`src/rtl/cpu_fetch_decode_if.sv`:
```
// Fetch/decode bus: ROM read port toward irom and the decoded-instruction
// handshake toward the data path.
interface cpu_fetch_decode_if #(
  parameter int DWIDTH = 16,
  parameter int AWIDTH = 12
);
  logic              rom_en;
  logic [AWIDTH-1:0] rom_addr;
  logic [DWIDTH-1:0] rom_data;
  logic              dec_valid;
  logic              dec_ready;
  logic [3:0]        dec_op;
  logic [1:0]        dec_rd;
  logic [1:0]        dec_rs;
  logic [7:0]        dec_imm;
  logic [AWIDTH-1:0] dec_pc;
  logic              dec_illegal;

  modport master (
    output rom_en, rom_addr, dec_valid, dec_op, dec_rd, dec_rs, dec_imm,
           dec_pc, dec_illegal,
    input  rom_data, dec_ready
  );

  modport slave (
    input  rom_en, rom_addr, dec_valid, dec_op, dec_rd, dec_rs, dec_imm,
           dec_pc, dec_illegal,
    output rom_data, dec_ready
  );
endinterface

```
`src/rtl/cpu_fetch_decode.sv`:
```
// Instruction fetch/decode unit: owns the PC, resolves JMP locally and hands
// every other legal instruction to the data path over a valid/ready handshake.
module cpu_fetch_decode #(
  parameter int DWIDTH = 16,
  parameter int AWIDTH = 12
) (
  input  logic                    clk,
  input  logic                    rst,
  input  logic                    en_in,
  cpu_fetch_decode_if.master      bus
);

  typedef enum logic [1:0] {
    S_IDLE  = 2'd0,
    S_FETCH = 2'd1,
    S_LATCH = 2'd2,
    S_ISSUE = 2'd3
  } state_t;

  localparam logic [3:0] OP_JMP = 4'hC;

  function automatic logic op_is_illegal(input logic [3:0] op);
    return (op > OP_JMP);
  endfunction

  state_t            state_q, state_d;
  logic [AWIDTH-1:0] pc_q, pc_d;
  logic [DWIDTH-1:0] ir_q, ir_d;
  logic              rom_en_q, rom_en_d;
  logic              dec_valid_q, dec_valid_d;
  logic              dec_illegal_q, dec_illegal_d;
  logic [3:0]        rom_op_s;
  logic [AWIDTH-1:0] pc_inc_s;

  assign rom_op_s = bus.rom_data[15:12];
  assign pc_inc_s = pc_q + {{(AWIDTH-1){1'b0}}, 1'b1};

  // Next-state, PC and IR update logic.
  always_comb begin
    state_d       = state_q;
    pc_d          = pc_q;
    ir_d          = ir_q;
    dec_illegal_d = 1'b0;
    case (state_q)
      S_IDLE: begin
        if (en_in) state_d = S_FETCH;
        else       state_d = S_IDLE;
      end
      S_FETCH: begin
        if (en_in) state_d = S_LATCH;
        else       state_d = S_IDLE;
      end
      S_LATCH: begin
        ir_d = bus.rom_data;
        if (rom_op_s == OP_JMP) begin
          pc_d    = {{(AWIDTH-8){1'b0}}, bus.rom_data[7:0]};
          state_d = S_FETCH;
        end else if (op_is_illegal(rom_op_s)) begin
          dec_illegal_d = 1'b1;
          pc_d          = pc_inc_s;
          state_d       = S_FETCH;
        end else begin
          state_d = S_ISSUE;
        end
      end
      S_ISSUE: begin
        // en_in is deliberately ignored: an issued instruction always completes.
        if (bus.dec_ready) begin
          pc_d    = pc_inc_s;
          state_d = S_FETCH;
        end else begin
          state_d = S_ISSUE;
        end
      end
      default: begin
        state_d = S_IDLE;
      end
    endcase
    // A FETCH entered with en_in already low issues no read on its way to IDLE.
    rom_en_d    = (state_d == S_FETCH) && en_in;
    dec_valid_d = (state_d == S_ISSUE);
  end

  // State and registered output flops.
  always_ff @(posedge clk) begin
    if (rst) begin
      state_q       <= S_IDLE;
      pc_q          <= {AWIDTH{1'b0}};
      ir_q          <= {DWIDTH{1'b0}};
      rom_en_q      <= 1'b0;
      dec_valid_q   <= 1'b0;
      dec_illegal_q <= 1'b0;
    end else begin
      state_q       <= state_d;
      pc_q          <= pc_d;
      ir_q          <= ir_d;
      rom_en_q      <= rom_en_d;
      dec_valid_q   <= dec_valid_d;
      dec_illegal_q <= dec_illegal_d;
    end
  end

  assign bus.rom_en      = rom_en_q;
  assign bus.rom_addr    = pc_q;
  assign bus.dec_valid   = dec_valid_q;
  assign bus.dec_illegal = dec_illegal_q;
  assign bus.dec_op      = ir_q[15:12];
  assign bus.dec_rd      = ir_q[11:10];
  assign bus.dec_rs      = ir_q[9:8];
  assign bus.dec_imm     = ir_q[7:0];
  assign bus.dec_pc      = pc_q;

endmodule

```
`src/flat_wrapper.sv`:
```
// flat-port wrapper written by rule: the top's interface ports become plain ports
module cpu_fetch_decode_flat 
#(
  parameter int DWIDTH = 16,
  parameter int AWIDTH = 12
)
  (clk, rst, en_in, bus_rom_en, bus_rom_addr, bus_dec_valid, bus_dec_op, bus_dec_rd, bus_dec_rs, bus_dec_imm, bus_dec_pc, bus_dec_illegal, bus_rom_data, bus_dec_ready);
  cpu_fetch_decode_if #(.DWIDTH(DWIDTH), .AWIDTH(AWIDTH)) bus_i ();
  input  logic clk;
  input  logic rst;
  input  logic en_in;
  output wire logic [$bits(bus_i.rom_en)-1:0] bus_rom_en;
  output wire logic [$bits(bus_i.rom_addr)-1:0] bus_rom_addr;
  output wire logic [$bits(bus_i.dec_valid)-1:0] bus_dec_valid;
  output wire logic [$bits(bus_i.dec_op)-1:0] bus_dec_op;
  output wire logic [$bits(bus_i.dec_rd)-1:0] bus_dec_rd;
  output wire logic [$bits(bus_i.dec_rs)-1:0] bus_dec_rs;
  output wire logic [$bits(bus_i.dec_imm)-1:0] bus_dec_imm;
  output wire logic [$bits(bus_i.dec_pc)-1:0] bus_dec_pc;
  output wire logic [$bits(bus_i.dec_illegal)-1:0] bus_dec_illegal;
  input wire logic [$bits(bus_i.rom_data)-1:0] bus_rom_data;
  input wire logic [$bits(bus_i.dec_ready)-1:0] bus_dec_ready;
  assign bus_rom_en = bus_i.rom_en;
  assign bus_rom_addr = bus_i.rom_addr;
  assign bus_dec_valid = bus_i.dec_valid;
  assign bus_dec_op = bus_i.dec_op;
  assign bus_dec_rd = bus_i.dec_rd;
  assign bus_dec_rs = bus_i.dec_rs;
  assign bus_dec_imm = bus_i.dec_imm;
  assign bus_dec_pc = bus_i.dec_pc;
  assign bus_dec_illegal = bus_i.dec_illegal;
  assign bus_i.rom_data = bus_rom_data;
  assign bus_i.dec_ready = bus_dec_ready;
  cpu_fetch_decode #(.DWIDTH(DWIDTH), .AWIDTH(AWIDTH)) u_core (.clk(clk), .rst(rst), .en_in(en_in), .bus(bus_i));
endmodule
```
`config.mk`:
```
export PLATFORM = asap7
export DESIGN_NAME = cpu_fetch_decode_flat
export DESIGN_NICKNAME = d
export VERILOG_FILES = /design/src/rtl/cpu_fetch_decode_if.sv /design/src/rtl/cpu_fetch_decode.sv /design/src/flat_wrapper.sv
export SDC_FILE = /design/constraint.sdc
export NUM_CORES = 1
export LEC_CHECK = 0
export BUFFER_PORTS_ARGS = -buffer_cell BUFx4_ASAP7_75t_R
export CELL_PAD_IN_SITES_DETAIL_PLACEMENT = 1
export CELL_PAD_IN_SITES_GLOBAL_PLACEMENT = 1
export CORE_ASPECT_RATIO = 0.7
export CORE_MARGIN = 1
export CORE_UTILIZATION = 38
export CORNER = BC
export DETAILED_ROUTE_END_ITERATION = 16
export GPL_ROUTABILITY_DRIVEN = 0
export GPL_TIMING_DRIVEN = 0
export PLACE_DENSITY_LB_ADDON = 0.3
export SLEW_MARGIN = 20
export SYNTH_ARGS = -nofsm -noshare
export SYNTH_HDL_FRONTEND = slang
export SYNTH_SLANG_ARGS = --single-unit
```
`constraint.sdc`:
```
# times in ps, capacitances in fF
create_clock -name clk -period 260 [get_ports clk]
set_input_delay 13 -clock clk [delete_from_list [all_inputs] [get_ports clk]]
set_output_delay 13 -clock clk [all_outputs]
set_load 2 [all_outputs]
```
==> metrics.yaml, run 1 <==
synth:
  synth-async-reset-ratio: 0
  synth-compound-area-share: 0.2826
  yosysMostFrequentCell: "INVx1"
  synthCells: 196
  synth_xor_area_frac: 0.01372
  synth_area_sq_um: 23.37
  ys_warn_count: 1
  synth_fa_ha_area_frac: 0
  synthTopCellsByArea: "DFFHQNx1, AO21x1, OA211x2, INVx1, BUFx2"
  netlist.area_leader.share: 0.4117
  synth_comb_area_leader: "compound AO/OA/AOI/OAI gates"
  syn_area_per_cell_sq_um: 0.1192
  syn_nets: 216
  ys_ff_latch: 33
  synthTopCellsByCount: "INVx1, DFFHQNx1, AO21x1"
  synthFlopType: "DFFHQNx1"
  yosysSeqAreaShare: 0.4117
  yosys.area.top_type: "DFFHQNx1"
  yosys.cell_types.count: 24
  synthSimpleGateAreaFrac: 0.1616
floorplan:
  core_sq_um: 60.54
  io_pins: 63
  die_width_um: 11.37
  rows: 24
  die_h_um: 8.561
  initial_core_util: 0.3861
  dieArea_sq_um: 97.36
power:
  power_frac_comb: 0.195
  p_seq_frac: 0.533
  powerDensity_nw_per_um2: 11530
  p_int_w: 0.0002816
  p_leak_nw: 22.77
  peakVddDrop_uv: 2518
  p_sw_w: 0.00009923
  p_sw_frac: 0.2606
  clkPwrFrac: 0.272
sta:
  slew_headroom: 0.8223
  fin_worst_skew_ps: 2.798
  max_freq_mhz: 4769
  finalSetupTns_ps: 0
  hold_slack_ps: 0.7303
  period_needed_ps: 209.7
  worstMarginPinSlew_ps: 56.87
  timing.final.hold_violations: 0
  fin_crit_sh: 0.8065
  setup_viol: 0
  rsz0062_at_grt: "false"
  drv_slew: 0
detailed_routing:
  drc: 0
  totalWireLength_um: 571
  drtPass1Iterations: 2
  wl_m2_um: 237
  vias: 2060
  drtAntennaViolNets: 0
  m4_length_um: 52
  drtIter0Drc: 17
  wl_per_cell_um: 1.720
  wl_m3_um: 249
  avgViaCountPerCell: 6.205
layout:
  antenna_cells: 0
  fin_util: 0.5458
  nets: 304
  layout-drive-gt1-share: 0.5035
  areaGrowthSynthToFinish_pct: 41.36
critical_path:
  critical_path_class: "flip-flop to flip-flop"
  r2r_end: "u_core.bus.dec_pc[7]$_SDFFE_PP0P_"
  startpoint: "u_core.bus.dec_pc[1]$_SDFFE_PP0P_"
  crit_fanout: 6
  critical_path_arrival_ps: 247
  reg2regPathDepth: 5
  crit_path_start_kind: "flip-flop"
  cp.required_ps: 298
  reg2reg_from: "u_core.bus.dec_pc[1]$_SDFFE_PP0P_"
  r2r_setup_slack_ps: 50
  cp-end-kind: "flip-flop"
  endpoint: "u_core.bus.dec_pc[7]$_SDFFE_PP0P_"
cts:
  clk_latency_ps: 37
  root_buffer: "BUFx2"
  clkSinkCount: 33
  ctsResizeCount: 0
  cts_tree: "built"
  path_clk_slew_ps: 23
  clk_path_buf_depth: 2
  htreeDepth: 2
  cts_inserted_buffers: 5
global_routing:
  m4_usage: 0.03312
  top_usage_layer: "M2"
  grt_use_m2: 0.1653
  grtUsagem3: 0.1342
  grt_overflow_total: 0
  grt_usage: 0.07497
  grt_max_degree: 11
  grt_pass1_vias: 2054
  grt_pass1_wl_um: 934
min_path:
  hp-start: "bus_dec_ready"
  min_path_type: "primary input to flip-flop"
run:
  maxCapViolCount: 0
placed_design:
  io_buffers: 62
  dpl.hpwl_um: 439.2
status:
  status: "finished clean"
## worst max-delay path, cell delays in order (launching register included)
cell	delay, ps
DFFHQNx1	49
OR5x1	44
OR3x1	30
OR4x2	42
AO21x1	19
OA211x2	26
## area by class of cell
| class | instances | area [sq um] |
|---|---|---|
| sequential | 33 | 9.623 |
| clock buffer | 7 | 0.5540 |
| tap | 48 | 1.400 |
| fill | 464 | 27.50 |
| multi-input combinational | 106 | 10.70 |
| buffer | 19 | 1.385 |
| inverter | 38 | 1.662 |
| timing repair buffer | 81 | 7.713 |
## routing by layer
layer | vias to the layer above | part of all wire
M3 | 113 | 0.44
M6 | 0 | 0
M7 | - | 0
M1 | 832 | -
M4 | 40 | 0.091
M5 | 0 | 0.056
M2 | 1075 | 0.42
## flip-flops by register name, summed over array words and instances (netlist names)
register and count:
u_core.ir_q 16, u_core.bus.dec_pc 12, u_core.state_q 2, u_core.bus.dec_illegal 1, u_core.bus.dec_valid 1, u_core.bus.rom_en 1
## placed cells by master, fill, tap and decap left out, types with 4 or more instances in the layout
cell / n
AND4x1: 4
OR3x1: 5
BUFx2: 44
AO21x1: 28
OA211x2: 19
NOR2x1: 5
AND3x1: 8
OA21x2: 6
INVx1: 38
AND2x2: 5
NAND2x1: 5
BUFx4: 62
DFFHQNx1: 33
## worst min path at each step
stage | end | cells past startpoint | slack [ps]
after floorplan | u_core.state_q[1]$_SDFF_PP0_ | 1 | 8
after global placement | u_core.state_q[1]$_SDFF_PP0_ | 2 | 29
after detailed placement | u_core.state_q[1]$_SDFF_PP0_ | 2 | 29
after CTS | u_core.bus.dec_valid$_SDFF_PP0_ | 3 | 1
after global routing | u_core.bus.rom_en$_SDFF_PP0_ | 3 | 1
final | u_core.bus.dec_valid$_SDFF_PP0_ | 3 | 0.7
## repair_timing
action,CTS,global route
hold buffers,19,0
endpoints found under the hold margin,17,0
setup buffers,0,0
## metrics by stage
step / power [W] / instance area (sq um) / std cells / setup slack [ps]
global route: 0.0003896 / 33.04 / 332 / 44.84
global placement: 0.0002787 / 31.10 / 306 / 46.49
finish: 0.0003808 / 33.04 / 332 / 50.31
CTS: 0.0003817 / 33.04 / 332 / 51.51
detailed placement: 0.0002791 / 31.10 / 306 / 46.42
floorplan: 0.0002507 / 23.37 / 196 / 54.28
## power groups by stage
| stage | registers [W] | logic, W | clock network (W) |
|---|---|---|---|
| floorplan | 0.000210 | 0.0000403 | 0 |
| global placement | 0.000211 | 0.0000679 | 0 |
| detailed placement | 0.000211 | 0.0000683 | 0 |
| CTS | 0.000203 | 0.0000744 | 0.000104 |
| global route | 0.000203 | 0.0000774 | 0.000109 |
| finish | 0.000203 | 0.0000742 | 0.000103 |
## kinds of logic after synthesis
kind of cell              count (synthesis)
buffers and inverters                    57
AOI/OAI and AO/OA                        64
and+or+nand+nor                          40
xor gates and xnor gates                  2
DFF                                      33
Note: power is estimated with default switching activity, not from simulation.
==> run 2, diff against run 1 <==
==> constraint.sdc (replaced) <==
# times in ps, capacitances in fF
create_clock -name clk -period 200 [get_ports clk]
set_input_delay 10 -clock clk [delete_from_list [all_inputs] [get_ports clk]]
set_output_delay 10 -clock clk [all_outputs]
set_load 2 [all_outputs]
==> metrics.yaml, run 2 (synthesis results as in run 1) <==
placed_design:
  dpl.hpwl_um: 431.2
  io_buffers: 62
  placedCellCount: 306
  dpl_cell_area_sq_um: 31.10
cts:
  root_buffer: "BUFx2"
  ctsResizeCount: 0
  cts_inserted_buffers: 5
  clkSinkCount: 33
  clk_latency_ps: 38
  cts_tree: "built"
  htreeDepth: 2
  path_clk_slew_ps: 24
  clk_path_buf_depth: 2
power:
  power_w: 0.0005587
  powerDensity_nw_per_um2: 16300
  peakVddDrop_uv: 3633
  p_leak_nw: 24.30
detailed_routing:
  wl_per_cell_um: 1.744
  wl_m2_um: 249
  drtAntennaViolNets: 0
  totalWireLength_um: 600
  drtIter0Drc: 48
  vias: 2133
  m4_length_um: 71
  avgViaCountPerCell: 6.201
  drc: 0
  drtPass1Iterations: 3
  wl_m3_um: 250
  maxUsedRoutingLayer: "M5"
sta:
  fin_crit_sh: 0.9555
  finalSetupTns_ps: 0
  drv_slew: 0
  rsz0062_at_grt: "false"
  fin_worst_skew_ps: 2.715
  slew_headroom: 0.8198
  setup_viol: 0
  timing.final.hold_violations: 0
  worstMarginPinSlew_ps: 57.66
  period_needed_ps: 191.1
  max_freq_mhz: 5233
global_routing:
  grt_pass1_vias: 2018
  grt_pass1_wl_um: 950
  grt_usage: 0.07706
  grt_overflow_total: 0
  grt_max_degree: 11
layout:
  layout-drive-gt1-share: 0.5236
  final_cells: 344
  fillerInstances: 484
  multi_input_area_sq_um: 10.70
  largest_register_ffs: 16
  final_common_cell: "BUFx4"
  final_cell_mix: "BUFx4, BUFx2, INVx1, DFFHQNx1, AO21x1"
  stdcell_area_sq_um: 34.28
  antenna_cells: 0
  nets: 315
  top_register: "u_core.ir_q"
  fin_util: 0.5662
  areaGrowthSynthToFinish_pct: 46.66
  regArea_sq_um: 9.623
status:
  status: "finished clean"
run:
  maxCapViolCount: 0
critical_path:
  crit_fanout: 6
  cp-end-kind: "flip-flop"
  cp.required_ps: 233
  r2r_setup_slack_ps: 9
  critical_path_arrival_ps: 224
  critical_path_class: "flip-flop to flip-flop"
  crit_path_start_kind: "flip-flop"
min_path:
  min_path_type: "primary input to flip-flop"
floorplan:
  rows: 24
  core_sq_um: 60.54
  die_h_um: 8.561
  io_pins: 63
  die_width_um: 11.37
  initial_core_util: 0.3861
  dieArea_sq_um: 97.36
run 2: changes by cell type in the layout (fill, tap and decap cells not counted), sizes merged:
cell | before | now
BUF | 107 | 119
run 2: what timing repair did:
action / 4_1_cts / 5_1_grt
pin swaps: 1 / 1
endpoints found under the hold margin: 22 / 0
endpoints found under the setup margin: 5 / 2
hold buffers: 24 / 0
setup buffers: 5 / 1
run 2: through the flow:
step	hold WS [ps]	setup WS (ps)
6_report	6.734	8.897
3_5_place_dp	25.43	-12.84
3_3_place_gp	25.59	-13.02
2_1_floorplan	4.734	-4.237
4_1_cts	5.665	0.1513
5_1_grt	3.784	4.004
run 2: power breakdown:
part | total [W] | internal [W] | leakage, nW | switching (W)
Combinational | 0.0000998 | 0.0000561 | 18.2 | 0.0000437
Sequential | 0.000264 | 0.000260 | 5.42 | 0.00000362
Clock | 0.000195 | 0.000107 | 0.718 | 0.0000881
Total | 0.000559 | 0.000423 | 24.3 | 0.000135
run 2: critical path: stages, from the launching register on:
cell	delay, ps
DFFHQNx1	42
OR5x1	39
OR3x1	28
OR4x2	39
XNOR2x2	23
AND2x2	14
run 2: final timing paths:
path,startpoint,endpoint,cells after the start
min,bus_rom_data[11],u_core.ir_q[11]$_SDFFE_PP0P_,3
max,u_core.bus.dec_pc[4]$_SDFFE_PP0P_,u_core.bus.dec_pc[8]$_SDFFE_PP0P_,5
min reg2reg,u_core.bus.dec_pc[10]$_SDFFE_PP0P_,u_core.bus.dec_pc[10]$_SDFFE_PP0P_,2
max reg2reg,u_core.bus.dec_pc[4]$_SDFFE_PP0P_,u_core.bus.dec_pc[8]$_SDFFE_PP0P_,5
run 2: area by class of cell:
cell class,instances,area share
Multi-Input combinational cell,106,0.3122
Sequential cell,33,0.2807
Timing Repair Buffer,92,0.2510
Inverter,38,0.04849
Tap cell,48,0.04083
Buffer,19,0.04041
Clock buffer,8,0.02637
run 2: metal layers:
metal,vias up,track usage
M7,-,0
M6,0,0
M5,0,0.03098
M4,38,0.04246
M3,118,0.1263
M2,1122,0.1823
M1,855,-
==> run 3, diff against run 2 <==
--- a/config.mk
+++ b/config.mk
@@ -10,7 +10,7 @@
 export CELL_PAD_IN_SITES_GLOBAL_PLACEMENT = 1
 export CORE_ASPECT_RATIO = 0.7
 export CORE_MARGIN = 1
-export CORE_UTILIZATION = 38
+export CORE_UTILIZATION = 34
 export CORNER = BC
 export DETAILED_ROUTE_END_ITERATION = 16
 export GPL_ROUTABILITY_DRIVEN = 0
==> constraint.sdc (replaced) <==
# times in ps, capacitances in fF
create_clock -name clk -period 175 [get_ports clk]
set_input_delay 8.75 -clock clk [delete_from_list [all_inputs] [get_ports clk]]
set_output_delay 8.75 -clock clk [all_outputs]
set_load 2 [all_outputs]
==> metrics.yaml, run 3 (synthesis results as in run 1) <==
cts:
  root_buffer: "BUFx2"
  clk_latency_ps: 38
  cts_tree: "built"
  clk_path_buf_depth: 2
  cts_inserted_buffers: 5
  path_clk_slew_ps: 25
  clkSinkCount: 33
  htreeDepth: 2
power:
  power_w: 0.0005799
  powerDensity_nw_per_um2: 17040
  peakVddDrop_uv: 3566
  p_leak_nw: 23.92
global_routing:
  grt_pass1_wl_um: 978
  grt_max_degree: 11
  grt_pass1_vias: 2145
  grt_overflow_total: 0
  grt_usage: 0.07383
floorplan:
  die_width_um: 11.91
  dieArea_sq_um: 106.4
  core_sq_um: 66.70
  io_pins: 63
  initial_core_util: 0.3504
  rows: 25
  die_h_um: 8.936
sta:
  fin_worst_skew_ps: 3.675
  worstMarginPinSlew_ps: 62.23
  fin_ws_ps: -18.08
  fin_crit_sh: 1.103
  slew_headroom: 0.8055
  hold_slack_ps: 4.704
  setup_viol: 5
  period_needed_ps: 193.1
  drv_slew: 0
  timing.final.hold_violations: 0
  rsz0062_at_grt: "true"
  max_freq_mhz: 5179
detailed_routing:
  drtIter0Drc: 27
  wl_m3_um: 268
  drc: 0
  drtPass1Iterations: 4
  avgViaCountPerCell: 6.171
  wl_m2_um: 244
  vias: 2129
  m4_length_um: 73
  totalWireLength_um: 613
  drtAntennaViolNets: 0
  wl_per_cell_um: 1.777
critical_path:
  crit_path_start_kind: "flip-flop"
  reg2regPathDepth: 5
  critPathMaxStageDelay_ps: 47
  startpoint: "u_core.bus.dec_pc[4]$_SDFFE_PP0P_"
  reg2reg_from: "u_core.bus.dec_pc[4]$_SDFFE_PP0P_"
  crit_fanout: 6
  path_delay_family: "simple AND/OR/NAND/NOR gates"
  path_depth: 5
  r2r_setup_slack_ps: -18
  endpoint: "u_core.bus.dec_pc[8]$_SDFFE_PP0P_"
  cp-end-kind: "flip-flop"
  path_buf_inv: 0
  r2r_end: "u_core.bus.dec_pc[8]$_SDFFE_PP0P_"
  critical_path_arrival_ps: 223
  cp.required_ps: 205
  critical_path_class: "flip-flop to flip-flop"
  crit_chain: "OR5x1 > OR3x1 > OR4x2 > XNOR2x2 > AND2x2"
  cp_slowest_cell: "DFFHQNx1"
layout:
  final_cell_mix: "BUFx4, BUFx2, INVx1, DFFHQNx1, AO21x1"
  final_common_cell: "BUFx4"
  stdcell_area_sq_um: 34.03
  top_register: "u_core.ir_q"
  layout-drive-gt1-share: 0.5254
  nets: 314
  antenna_cells: 0
  areaGrowthSynthToFinish_pct: 45.60
  largest_register_ffs: 16
placed_design:
  place_ws_ps: -38.44
  dpl_cell_area_sq_um: 31.16
  io_buffers: 62
  dpl.hpwl_um: 458.7
status:
  status: "complete, but fails checks"
  violations: "negative setup slack"
min_path:
  min_path_type: "primary input to flip-flop"
  holdPathStages: 3
run:
  maxCapViolCount: 0
-- run 3: cell types whose count changed in the layout (fill, tap and decap cells not counted), sizes merged --
cell,before,now
INV,38,39
BUF,119,117
-- run 3: worst min-delay path by stage --
stage | start | to | slack (ps)
3_5_place_dp | rst | u_core.state_q[1]$_SDFF_PP0_ | 24
5_1_grt | bus_rom_data[11] | u_core.ir_q[11]$_SDFFE_PP0P_ | 3
4_1_cts | bus_rom_data[11] | u_core.ir_q[11]$_SDFFE_PP0P_ | 4
2_1_floorplan | rst | u_core.state_q[1]$_SDFF_PP0_ | 3
3_3_place_gp | rst | u_core.state_q[1]$_SDFF_PP0_ | 24
6_report | bus_rom_data[11] | u_core.ir_q[11]$_SDFFE_PP0P_ | 5
-- run 3: power by group --
| part | total (W) | switching [W] | internal, W |
|---|---|---|---|
| Sequential | 0.000301 | 0.00000419 | 0.000297 |
| Clock | 0.000164 | 0.000101 | 0.0000624 |
| Combinational | 0.000115 | 0.0000509 | 0.0000639 |
-- run 3: per-stage QoR --
step                utilization  setup TNS [ps]  std cells
finish                   0.5102          -62.69        345
global route             0.5102          -79.92        345
CTS                      0.5093          -62.67        345
detailed placement       0.4671          -173.8        308
global placement         0.4671          -171.7        308
floorplan                     -          -126.2        196
-- run 3: layout make-up --
| type | count | area [sq um] |
|---|---|---|
| multi-input combinational | 106 | 10.76 |
| clock buffer | 7 | 0.5540 |
| fill | 498 | 32.67 |
| inverter | 38 | 1.662 |
| tap | 50 | 1.458 |
| buffer | 19 | 1.385 |
| timing repair buffer | 91 | 8.515 |
| sequential | 33 | 9.623 |
| clock inverter | 1 | 0.07290 |
-- run 3: repair_timing --
item / 4_1_cts / 5_1_grt
pin swaps: 2 / 1
setup endpoints to repair: 5 / 15
setup buffers: 5 / 0
endpoints found under the hold margin: 24 / 0
resized for setup: 0 / 1
hold buffers: 24 / 0
-- run 3: tightest hold or removal path: cells and delay by family --
| kind | cells | cell delay (ps) |
|---|---|---|
| compound gates | 1 | 21 |
| buf+inv | 2 | 27 |
-- run 3: routing by layer --
layer,GRT usage,part of all wire,up-vias
M3,0.1342,0.44,136
M4,0.03537,0.12,39
M5,0.02881,0.044,0
M7,0,0,-
M6,0,0,0
M2,0.1637,0.40,1101
M1,-,-,853
